## src/rtl/result_stream_buffer.sv

```systemverilog
// Double-buffered matrix snapshot and byte streamer for the systolic array output.
// Each capture freezes one NxN accumulator matrix; bytes leave on a valid/ready stream.
module result_stream_buffer #(
  parameter int N     = 2,
  parameter int ACC_W = 16,
  parameter int OUT_W = 8
) (
  input  logic                   clk,
  input  logic                   rst_n,
  input  logic [N*N*ACC_W-1:0]   results,
  input  logic                   narrow,
  input  logic                   cap_valid,
  output logic                   cap_ready,
  input  logic                   flush,
  output logic [OUT_W-1:0]       out_data,
  output logic                   out_valid,
  input  logic                   out_ready,
  output logic                   out_last,
  output logic                   out_sat
);

  localparam int NE  = N * N;
  localparam int BPE = ACC_W / OUT_W;
  localparam int EW  = (NE > 1) ? $clog2(NE) : 1;
  localparam int BW  = (BPE > 1) ? $clog2(BPE) : 1;
  localparam logic [EW-1:0] EL_LAST = EW'(NE - 1);
  localparam logic [BW-1:0] BY_LAST = BW'(BPE - 1);

  logic [NE*ACC_W-1:0] mem [2];
  logic [1:0]          full;
  logic [1:0]          nar;
  logic [1:0]          sat;
  logic                wr_bank;
  logic                rd_bank;
  logic [EW-1:0]       el_idx;
  logic [BW-1:0]       by_idx;

  logic                cap_fire;
  logic                beat;
  logic                cap_sat;
  logic                last_byte;
  logic [ACC_W-1:0]    elem;
  logic [ACC_W-1:0]    shifted;
  logic [OUT_W-1:0]    sel_byte;

  // An element fits in OUT_W signed bits when its top bits are pure sign extension.
  function automatic logic ovf(input logic [ACC_W-1:0] v);
    logic [ACC_W-OUT_W:0] top;
    top = v[ACC_W-1:OUT_W-1];
    return !((&top) || !(|top));
  endfunction

  function automatic logic [OUT_W-1:0] clamp(input logic [ACC_W-1:0] v);
    if (!ovf(v))
      return v[OUT_W-1:0];
    else if (v[ACC_W-1])
      return {1'b1, {(OUT_W-1){1'b0}}};
    else
      return {1'b0, {(OUT_W-1){1'b1}}};
  endfunction

  always_comb begin
    cap_sat = 1'b0;
    for (int e = 0; e < NE; e++)
      cap_sat = cap_sat | ovf(results[e*ACC_W +: ACC_W]);
  end

  always_comb begin
    elem      = mem[rd_bank][int'(el_idx)*ACC_W +: ACC_W];
    shifted   = elem >> ((BPE - 1 - int'(by_idx)) * OUT_W);
    sel_byte  = nar[rd_bank] ? clamp(elem) : shifted[OUT_W-1:0];
    last_byte = (el_idx == EL_LAST) &&
                (nar[rd_bank] || (by_idx == BY_LAST));
  end

  assign cap_ready = ~(&full);
  assign out_valid = full[rd_bank];
  assign out_last  = out_valid & last_byte;
  assign out_data  = out_valid ? sel_byte : '0;
  assign out_sat   = out_valid & nar[rd_bank] & sat[rd_bank];
  assign cap_fire  = cap_valid & cap_ready;
  assign beat      = out_valid & out_ready;

  always_ff @(posedge clk or negedge rst_n) begin
    if (!rst_n) begin
      for (int b = 0; b < 2; b++)
        mem[b] <= '0;
      full    <= '0;
      nar     <= '0;
      sat     <= '0;
      wr_bank <= 1'b0;
      rd_bank <= 1'b0;
      el_idx  <= '0;
      by_idx  <= '0;
    end else if (flush) begin
      full    <= '0;
      wr_bank <= 1'b0;
      rd_bank <= 1'b0;
      el_idx  <= '0;
      by_idx  <= '0;
    end else begin
      if (cap_fire) begin
        mem[wr_bank]  <= results;
        full[wr_bank] <= 1'b1;
        nar[wr_bank]  <= narrow;
        sat[wr_bank]  <= cap_sat;
        wr_bank       <= ~wr_bank;
      end
      // Capture always targets the empty bank, so it never collides with this clear.
      if (beat) begin
        if (last_byte) begin
          full[rd_bank] <= 1'b0;
          rd_bank       <= ~rd_bank;
          el_idx        <= '0;
          by_idx        <= '0;
        end else if (nar[rd_bank] || by_idx == BY_LAST) begin
          by_idx <= '0;
          el_idx <= el_idx + 1'b1;
        end else begin
          by_idx <= by_idx + 1'b1;
        end
      end
    end
  end

endmodule

```

## config.mk

```make
export PLATFORM = ihp-sg13g2
export DESIGN_NAME = result_stream_buffer
export DESIGN_NICKNAME = d
export VERILOG_FILES = /design/src/rtl/result_stream_buffer.sv
export SDC_FILE = /design/constraint.sdc
export NUM_CORES = 1
export LEC_CHECK = 0
export BUFFER_PORTS_ARGS = -buffer_cell sg13g2_buf_2
export CORE_MARGIN = 20
export CORE_UTILIZATION = 45
export CTS_BUF_LIST = sg13g2_buf_4 sg13g2_buf_8
export DETAILED_ROUTE_END_ITERATION = 6
export PLACE_DENSITY = 0.62
export SETUP_SLACK_MARGIN = 0.3
export SYNTH_ARGS = -nofsm -noshare
export SYNTH_HDL_FRONTEND = slang
export SYNTH_SLANG_ARGS = --single-unit
```

## constraint.sdc

```tcl
create_clock -name clk -period 1.9 [get_ports clk]
set_input_delay 0.095 -clock clk [delete_from_list [all_inputs] [get_ports clk]]
set_output_delay 0.095 -clock clk [all_outputs]
set_load 0.02 [all_outputs]
```

# Yosys cells after proc, flatten, opt, wreduce, memory -nomap -nowiden
# Index checks and enable logic that the tools add are counted.
# totals
regBits	139
input_bits	70
# classes
add_sub_neg	3
n_lt_le_gt_ge	7
n_eq_ne	1
shifts	2
n_mux	40
n_bitwise	17
n_reduce_logical	37
# ops
operator	count
$mux W64	4
$bwmux W128	1
$demux W64 S1	1
$shiftx A64 B7 Y16	1
$reduce_and A9 Y1	5
$reduce_or A9 Y1	5
$mux W8	4
$shr A16 B32 Y8	1
$mux W2	9
$mux W1	17
$logic_not A1 Y1	9
$reduce_and A2 Y1	4
$logic_or A1 B1 Y1	6
$reduce_bool A2 Y1	3
$and A1 B1 Y1	5
$bwmux W2	2
$ge A2 B2 Y1 const B	2
$logic_and A1 B1 Y1	4
$lt A1 B2 Y1 const B	2
$not A1 Y1	4
$not A1 Y2	2
$or A1 B1 Y1	3
$reduce_bool A3 Y1	1
$add A2 B1 Y2 const B	1
9 further kinds	11

# Logic depth before layout (Yosys ltp)
# Gate-level depths: netlist (run 1).
# logic_depth
word_depth	11
depth_mapped	9

# Least setup slack after synthesis (run 1)
# OpenSTA, ideal clock, no wires.
# synth_timing
path_kind	reg-to-output
from	register rd_bank
to	output port out_data[6]
arrival_time_ns	1.263
required_time_ns	1.805
setup_slack_ns	0.542
path_stages_with_launch	10
n_path_buf	3
cell_sequence	dfrbpq_1 buf_16 buf_16 mux2_1 mux4_1 nor4_2 nand2_1 nand4_1 buf_8 nand3_1
# synth_via
elab_chain_cells	11
# synth_lines
item	line	text
start, declared	34	logic rd_bank;
start signal, assigned	113	rd_bank <= ~rd_bank;
parallel branches: the longest is 10 deep, another holds $mux W64	--	
$mux W8 (*)	79	assign out_data = out_valid ? sel_byte : '0;
end, declared	15	output logic [OUT_W-1:0] out_data,
# Mark *: on every way between the ends. The select of a mux whose other input is x is not followed.

# Worst setup path after layout (run 1)
# layout_timing
from	register rd_bank
to	output port out_data[1]
# Same word-level chain as after synthesis.

==> impl_metrics.json, run 1 <==
{
  "status": "finished, violations left",
  "violations": "fanout limit",
  "nWellTaps": 0,
  "grt_pass1_vias": 5197,
  "yosys.area.top_type": "dfrbpq_1",
  "cts.sinks": 139,
  "synth_ff_type": "dfrbpq_1",
  "grt.overflow.total": 0,
  "postSynthAreaPerCell_um2": 26.1,
  "rsz0062_at_grt": "true",
  "crit_chain": "buf_8 -> buf_8 -> mux2_1 -> mux4_1 -> buf_1 -> nand4_1 -> o21ai_1 -> buf_2 -> nand3b_1 -> nand3_1 -> buf_2",
  "drc_errors": 0,
  "synth.area.top_cells": "dfrbpq_1, mux2_1, mux4_1, buf_16, nand2_1",
  "cpPeakStageDelay_ps": 210,
  "final-hold-violation-count": 0,
  "port_buffers": 81,
  "drtPass1Iterations": 4,
  "drive_above_1_share_pct": 23.7,
  "arrival_ps": 1780,
  "period_minus_slack_ps": 1880,
  "yosys_warnings": 1,
  "coreArea_mm2": 0.0269,
  "critPathKind": "register to output pin",
  "clockBufferDepth": 3,
  "vias": 4522,
  "synthCells": 474,
  "final_cells": 731,
  "fin_ws_ps": 21.1,
  "track_usage_pct": 7.78,
  "die_area_mm2": 0.0424,
  "min_period_over_period_pct": 98.9,
  "synth.most_common_cell": "mux2_1",
  "nFillCells": 1330,
  "post-place-cells": 589,
  "dp_slack_ps": 155,
  "grt_pass1_wl_mm": 36.7,
  "drv_fanout": 1,
  "clock_latency_ps": 300,
  "die_h_um": 206,
  "cts-buffers-inserted": 49,
  "postRouteAntennaNets": 0,
  "htree_levels": 5,
  "crit_slowest_cell": "mux4_1",
  "syn_to_final_growth_pct": 27.0,
  "clk_transition_reported_paths_ps": 30,
  "wl_metal3_mm": 11.1,
  "cp_max_fo": 7,
  "cts_tree": "done",
  "routedLengthmetal2_mm": 13.1,
  "crit_path_end_kind": "output pin",
  "placed_cell_area_mm2": 0.0131,
  "cts-root-buf": "buf_8",
  "antenna_found_initial": 0,
  "worst_ep_required_time_ps": 1800,
  "pwr_density_cell_mw_per_mm2": 592,
  "ioPinCount": 82,
  "core.rowCount": 43,
  "fmax_ghz": 0.532,
  "die_w_um": 206,
  "hp-class": "input port to register",
  "grt_start_max_net_pins": 17,
  "fin_area_mm2": 0.0157,
  "floorplan.initialDensity_pct": 46.0,
  "ir_drop_mv": 3.87,
  "dpl.hpwl_mm": 18.4,
  "ys_seq_elements": 139,
  "fin_nets": 792,
  "drv_slew": 0,
  "synth_top_area_share_pct": 55.0,
  "initialDrtViolationCount": 109,
  "maxSlewHeadroom_pct": 89.0,
  "drt-total-wl_mm": 24.3,
  "vias_per_cell": 6.19,
  "n_antenna_cell": 0,
  "worstMarginPinSlew_ps": 275,
  "gp_congestion": 0.524,
  "wl_per_cell_um": 33.2,
  "syn-num-nets": 544,
  "p_leak_nw": 841,
  "route.metal4.wl_um": 154,
  "top_layer": "Metal4",
  "critPathLaunchType": "register",
  "worst_hold_slack_ps": 19.9,
  "finClkSkew_ps": 7.31,
  "yosysSeqAreaShare_pct": 55.0,
  "yosysUniqueCellTypes": 31,
  "finalSetupViolCount": 0,
  "maxCapViolCount": 0,
  "netlist_area_mm2": 0.0124,
  "synthTopCellsByCount": "mux2_1, dfrbpq_1, mux4_1"
}
==> cell usage in the layout, fill, tap and decap left out, types with 2 or more instances in the layout <==
cell           netlist  routed
nand2_1             20      20
nand3b_1             7       7
and2_1               3       2
buf_2               12      94
nand4_1              8       8
nor4_2               2       2
nor2_2               1       3
mux4_1              24      24
buf_1               12      65
buf_16               5       2
inv_1                3      14
xnor2_1              3       3
nor2_1              14      12
dlygate4sd3_1        0      57
mux2_2               6       8
dfrbpq_1           139     138
o21ai_1              6       6
buf_4                2       2
a21oi_1              5       5
nor4_1               5       5
buf_8                2      59
nor3_1               6       6
mux2_1             167     165
nand3_1             14      14
==> per-stage QoR <==
step / TNS (ps) / util, % / total power, W
3_3_place_gp: 0 / 48.8 / 0.00635
5_1_grt: -498 / 58.4 / 0.00966
4_1_cts: 0 / 57.5 / 0.00932
6_report: 0 / 58.4 / 0.00931
2_1_floorplan: 0 / - / 0.00596
3_5_place_dp: 0 / 48.8 / 0.00639
==> area by class of cell <==
cell class                 count  area (um2)  area share [%]
sequential                   139        6810            43.3
multi-input combinational    299        5060            32.2
timing repair buffer         230        2610            16.6
clock buffer                  49        1160            7.35
clock inverter                11        59.9           0.381
inverter                       3        16.3           0.104
==> per-layer routing <==
layer   vias up  track usage, %
Metal1     2409               -
Metal2     2079            18.8
Metal3       34            12.9
Metal4        0               0
Metal5        -               0
==> worst paths after layout <==
| path | start | to | cells after the start | slack [ps] |
|---|---|---|---|---|
| max | rd_bank | out_data[1] | 11 | 20 |
| min | results[28] | mem[28] | 2 | 20 |
| max reg2reg | full[0] | mem[110] | 6 | 490 |
| min reg2reg | sat[1] | sat[1] | 2 | 290 |
| max in group asynchronous | rst_n | mem[127] | 4 | 1210 |
| min in group asynchronous | rst_n | wr_bank | 2 | 190 |
==> power breakdown <==
| group | total [W] | switching, W | internal [W] |
|---|---|---|---|
| Clock | 0.00284 | 0.000938 | 0.00190 |
| Combinational | 0.00123 | 0.000453 | 0.000777 |
| Sequential | 0.00524 | 0.000289 | 0.00495 |
==> logic make-up after synthesis <==
family | after synthesis | share of synthesized area [%]
mux | 197 | 32.8
flops | 139 | 55.0
simple gates | 86 | 6.58
buf+inv | 36 | 4.16
compound gates | 12 | 0.924
xor+xnor | 4 | 0.469
==> critical path: cells and delay by family (launching register included) <==
kind,cells,cell delay [ps]
AND/OR/NAND/NOR,3,290
buffers and inverters,5,510
flip-flops,1,200
multiplexers,2,370
AO/OA/AOI/OAI,1,120
==> state kept, by name, indices dropped and copies added, names as in the netlist <==
signal   cells
by_idx       1
el_idx       2
full         2
mem        128
nar          2
rd_bank      1
sat          2
wr_bank      1
==> timing repair <==
item,in CTS,in global routing
setup endpoints to repair,14,9
setup buffers,15,10
resized for setup,23,10
hold buffers,51,6
pin swaps,10,6
hold endpoints to repair,92,7
Power figures use the tool's default switching activity.
==> run 2: changes to the inputs <==
- ABC_AREA: not set -> 1
- CTS_CLUSTER_SIZE: not set -> 5
- PLACE_DENSITY: 0.62 -> 0.61
==> impl_metrics.json, run 2 <==
{
  "status": "finished, violations left",
  "violations": "fanout limit, setup timing",
  "wl_per_cell_um": 24.8,
  "htree_levels": 5,
  "dpl.hpwl_mm": 22.3,
  "postRouteAntennaNets": 0,
  "core.rowCount": 45,
  "clockBufferDepth": 3,
  "top_layer": "Metal5",
  "wl_metal3_mm": 13.2,
  "worstMarginPinSlew_ps": 319,
  "maxCapViolCount": 0,
  "rsz0062_at_grt": "true",
  "total_power_w": 0.00921,
  "antenna_found_initial": 0,
  "worst_ep_required_time_ps": 1800,
  "coreArea_mm2": 0.0295,
  "ys_seq_elements": 139,
  "yosys_warnings": 1,
  "grt_pass1_wl_mm": 45.4,
  "postSynthAreaPerCell_um2": 14.7,
  "arrival_ps": 1890,
  "synthTopCellsByCount": "nand2_1, o21ai_1, dfrbpq_1",
  "drc_errors": 0,
  "gp_congestion": 0.499,
  "yosys.area.top_type": "dfrbpq_1",
  "yosysSeqAreaShare_pct": 50.2,
  "cts-root-buf": "buf_8",
  "routedLengthmetal2_mm": 15.5,
  "period_minus_slack_ps": 1980,
  "synth_compound_area_share_pct": 14.9,
  "synth_simple_gate_area_share_pct": 24.2,
  "finalSetupViolCount": 7,
  "netlist_area_mm2": 0.0136,
  "die_w_um": 214,
  "final-hold-violation-count": 0,
  "ioPinCount": 82,
  "layout_common_cells": "nand2_1, o21ai_1, dfrbpq_1, inv_1, buf_1",
  "drtPass1Iterations": 4,
  "track_usage_pct": 8.72,
  "synthXorXnorAreaFrac_pct": 0,
  "synthMuxAreaShare_pct": 0.402,
  "worst_hold_slack_ps": 15.6,
  "grt_pass1_vias": 6941,
  "synth_top_area_share_pct": 50.2,
  "cts_tree": "done",
  "yosysUniqueCellTypes": 32,
  "cts-buffers-inserted": 49,
  "initialDrtViolationCount": 335,
  "synthCells": 920,
  "synth.most_common_cell": "nand2_1",
  "crit_path_end_kind": "output pin",
  "route.metal4.wl_um": 880,
  "die_h_um": 214,
  "clk_transition_reported_paths_ps": 30,
  "maxSlewHeadroom_pct": 87.3,
  "fin_nets": 1255,
  "largest_reg_flops": 128,
  "drv_slew": 0,
  "ir_drop_mv": 9.04,
  "final_common_cell": "nand2_1",
  "nFillCells": 1602,
  "n_antenna_cell": 0,
  "grt.overflow.total": 0,
  "grt_start_max_net_pins": 17,
  "critPathKind": "register to output pin",
  "synth.area.top_cells": "dfrbpq_1, o21ai_1, nand2_1, inv_1, a21oi_1",
  "p_leak_nw": 888,
  "cp_max_fo": 6,
  "floorplan.initialDensity_pct": 46.0,
  "vias_per_cell": 5.72,
  "min_period_over_period_pct": 104,
  "drive_above_1_share_pct": 20.5,
  "synth_ff_type": "dfrbpq_1",
  "syn-num-nets": 990,
  "largest_register": "mem",
  "fin_ws_ps": -83.1,
  "die_area_mm2": 0.0456,
  "nWellTaps": 0,
  "drt-total-wl_mm": 29.6,
  "port_buffers": 81,
  "pwr_density_cell_mw_per_mm2": 533,
  "clock_latency_ps": 310,
  "finClkSkew_ps": 8.35,
  "hp-class": "input port to register",
  "vias": 6827,
  "final_cells": 1194,
  "syn_to_final_growth_pct": 27.5,
  "fmax_ghz": 0.504,
  "critPathLaunchType": "register",
  "drv_fanout": 1,
  "synth_comb_area_leader": "simple AND/OR/NAND/NOR gates",
  "post-place-cells": 1062,
  "cts.sinks": 139
}
## run 2: cell count changes after synthesis, sizes merged, moves of 19 or more
cell,delta
a21oi,+50
buf,+20
inv,+108
mux2,-170
mux4,-24
nand2,+191
nand2b,+57
nand3,+28
nor2b,+19
o21ai,+156
## run 2: cell families (layout without fill, tap and decap cells)
family / after synthesis / in the layout
AOI/OAI and AO/OA: 220 / 220
DFF: 139 / 139
buffers and inverters: 164 / 438
muxes: 3 / 3
and+or+nand+nor: 394 / 394
## run 2: cell type report
class | instances | area, um2 | area share (%)
multi-input combinational | 617 | 5540 | 32.1
clock inverter | 11 | 59.9 | 0.346
clock buffer | 49 | 1160 | 6.69
timing repair buffer | 267 | 3040 | 17.6
sequential | 139 | 6810 | 39.4
inverter | 111 | 675 | 3.91
## run 2: layer usage
metal,vias to the layer above,global-route usage (%)
Metal5,-,0
Metal3,143,14.1
Metal1,3617,-
Metal4,2,0.118
Metal2,3065,21.5
## run 2: final timing paths
check                       startpoint           to  slack, ps  cells after the start
hold / removal             results[30]      mem[94]         20                      3
setup reg to reg               rd_bank      rd_bank        470                     13
hold reg to reg                mem[97]      mem[97]        280                      2
max in group asynchronous        rst_n      mem[89]       1190                      4
setup / recovery             el_idx[0]  out_data[4]        -80                     14
min in group asynchronous        rst_n       nar[1]         80                      1
## run 2: what timing repair did
| action | in CTS | in global routing |
|---|---|---|
| pin swaps | 16 | 28 |
| setup endpoints to repair | 13 | 12 |
| hold buffers | 49 | 3 |
| setup buffers | 8 | 12 |
| gates resized for setup | 54 | 42 |
| endpoints found under the hold margin | 91 | 3 |
## run 2: report_power, final
group	internal [W]	switching, W
Combinational	0.000623	0.000683
Sequential	0.00478	0.000240
Clock	0.00190	0.000984
Total	0.00730	0.00191
## run 2: worst max-delay path, cell delays in order (launching register included)
cell	delay, ps
dfrbpq_2	300
inv_16	50
nand2_2	90
buf_2	110
a21oi_2	30
or2_1	120
nand2b_2	130
nor2_2	70
nand3_1	120
nand3_1	80
buf_4	110
buf_8	70
nand3_1	80
a21oi_1	90
buf_2	110
## run 2: per-stage QoR
stage	util, %	TNS, ps	setup slack, ps	cell area, um2
global placement	49.2	0	136	14500
finish	58.6	-477	-83.1	17300
global route	58.6	-1430	-210	17300
floorplan	-	0	512	13600
CTS	57.2	-330	-55.7	16900
detailed placement	49.2	0	78.5	14500
==> run 3: changes to the inputs <==
- CELL_PAD_IN_SITES_DETAIL_PLACEMENT: not set -> 1
- CELL_PAD_IN_SITES_GLOBAL_PLACEMENT: not set -> 1
- PLACE_DENSITY: 0.61 -> not set
- PLACE_DENSITY_LB_ADDON: not set -> 0.1
==> impl_metrics.json, run 3 (synthesis results as in run 2) <==
{
  "critPathKind": "register to output pin",
  "die_h_um": 214,
  "port_buffers": 81,
  "worstMarginPinSlew_ps": 365,
  "final-hold-violation-count": 0,
  "track_usage_pct": 9.63,
  "cts.sinks": 139,
  "die_area_mm2": 0.0456,
  "min_period_over_period_pct": 103,
  "crit_chain": "inv_16 -> nand2_2 -> buf_1 -> a21oi_1 -> or2_1 -> nand2b_2 -> nand4_1 -> nor2_2 -> nor3_2 -> buf_8 -> nor2b_2 -> a21oi_1 -> buf_2",
  "ir_drop_mv": 13.4,
  "crit_slowest_cell": "dfrbpq_2",
  "status": "finished, violations left",
  "cts-buffers-inserted": 49,
  "grt_pass1_wl_mm": 50.2,
  "gp_congestion": 0.505,
  "final_common_cell": "nand2_1",
  "initialDrtViolationCount": 240,
  "drv_fanout": 1,
  "hp-class": "input port to register",
  "drv_slew": 0,
  "grt_pass1_vias": 7286,
  "cp_max_fo": 7,
  "p_seq_share_pct": 54.6,
  "fin_ws_ps": -66.4,
  "post-place-cells": 1068,
  "clock_latency_ps": 310,
  "largest_reg_flops": 128,
  "violations": "fanout limit, setup timing",
  "p_leak_nw": 788,
  "postRouteAntennaNets": 0,
  "cpPeakStageDelay_ps": 270,
  "nFillCells": 2020,
  "drtPass1Iterations": 4,
  "power_frac_clock_pct": 31.2,
  "period_minus_slack_ps": 1970,
  "cp_common_cell": "a21oi_1",
  "arrival_ps": 1870,
  "critPathLaunchType": "register",
  "vias": 6987,
  "grt.overflow.total": 0,
  "cts_tree": "done",
  "clk_transition_reported_paths_ps": 30,
  "fin_nets": 1245,
  "fmax_ghz": 0.509,
  "total_power_w": 0.00920,
  "core.rowCount": 45,
  "htree_levels": 5,
  "die_w_um": 214,
  "worst_ep_required_time_ps": 1800,
  "vias_per_cell": 5.90,
  "dp_slack_ps": 141,
  "swShare_pct": 21.0,
  "finClkSkew_ps": 5.97,
  "p_int_w": 0.00727,
  "syn_to_final_growth_pct": 24.2,
  "floorplan.initialDensity_pct": 46.0,
  "wl_per_cell_um": 27.7,
  "layout_common_cells": "nand2_1, o21ai_1, dfrbpq_1, inv_1, buf_1",
  "drive_above_1_share_pct": 20.0,
  "comb_power_share_pct": 14.2,
  "cts-root-buf": "buf_8",
  "final_cells": 1184,
  "maxSlewHeadroom_pct": 85.4,
  "dpl.hpwl_mm": 25.3,
  "pwr_density_cell_mw_per_mm2": 546,
  "maxCapViolCount": 0,
  "n_antenna_cell": 0,
  "power_switching_w": 0.00193,
  "clockBufferDepth": 3,
  "ioPinCount": 82,
  "grt_start_max_net_pins": 17,
  "antenna_found_initial": 0,
  "nWellTaps": 0,
  "coreArea_mm2": 0.0295,
  "drc_errors": 0,
  "rsz0062_at_grt": "true",
  "finalSetupViolCount": 7,
  "fin_tns_setup_ps": -346,
  "drt-total-wl_mm": 32.9,
  "crit_path_end_kind": "output pin",
  "largest_register": "mem"
}
-- run 3: layout make-up --
| class | count | area, um2 | area share, % |
|---|---|---|---|
| multi-input cells | 617 | 5490 | 32.6 |
| inverters | 111 | 670 | 3.98 |
| clock buffers | 49 | 1160 | 6.86 |
| clock inverters | 11 | 59.9 | 0.356 |
| flip-flops and latches | 139 | 6810 | 40.5 |
| repair buffers | 257 | 2650 | 15.7 |
-- run 3: per-layer routing --
layer   wire, um  vias up  share of wire (%)  track usage, %
Metal1         -     3596                  -               -
Metal4       452        0                1.4               0
Metal5         0        -                  0               0
Metal2     18800     3299                 57            25.5
Metal3     13600       92                 41            14.3
-- run 3: what timing repair did --
item / 4_1_cts / 5_1_grt
setup buffers: 16 / 5
endpoints found under the hold margin: 62 / 1
resized for setup: 60 / 6
setup endpoints to repair: 9 / 9
hold buffers: 34 / 1
pin swaps: 26 / 3
-- run 3: final timing paths --
kind	start	to	slack [ps]	depth (start not counted)
max	el_idx[0]	out_data[4]	-70	13
min	results[12]	mem[76]	20	3
max reg2reg	full[0]	mem[103]	510	7
min reg2reg	mem[33]	mem[33]	280	2
max in group asynchronous	rst_n	mem[67]	1230	4
min in group asynchronous	rst_n	mem[112]	40	1
-- run 3: power groups by stage --
stage          Sequential (W)  Combinational (W)  Clock, W
2_1_floorplan         0.00495           0.000777         0
3_3_place_gp          0.00503            0.00110         0
3_5_place_dp          0.00505            0.00114         0
4_1_cts               0.00503            0.00127   0.00289
5_1_grt               0.00507            0.00144   0.00303
6_report              0.00502            0.00131   0.00287
-- run 3: through the flow --
stage          utilization (%)  cell area [um2]  hold WS (ps)
2_1_floorplan                -            13600           154
3_3_place_gp              49.3            14500           240
3_5_place_dp              49.3            14500           251
4_1_cts                   56.8            16700         0.207
5_1_grt                   57.1            16800          2.93
6_report                  57.1            16800          19.6
-- run 3: critical path, delay by kind of cell, from the launching register on --
kind | cells | cell delay [ps]
and+or+nand+nor | 7 | 760
buffers and inverters | 4 | 350
AOI/OAI and AO/OA | 2 | 160
DFF | 1 | 270
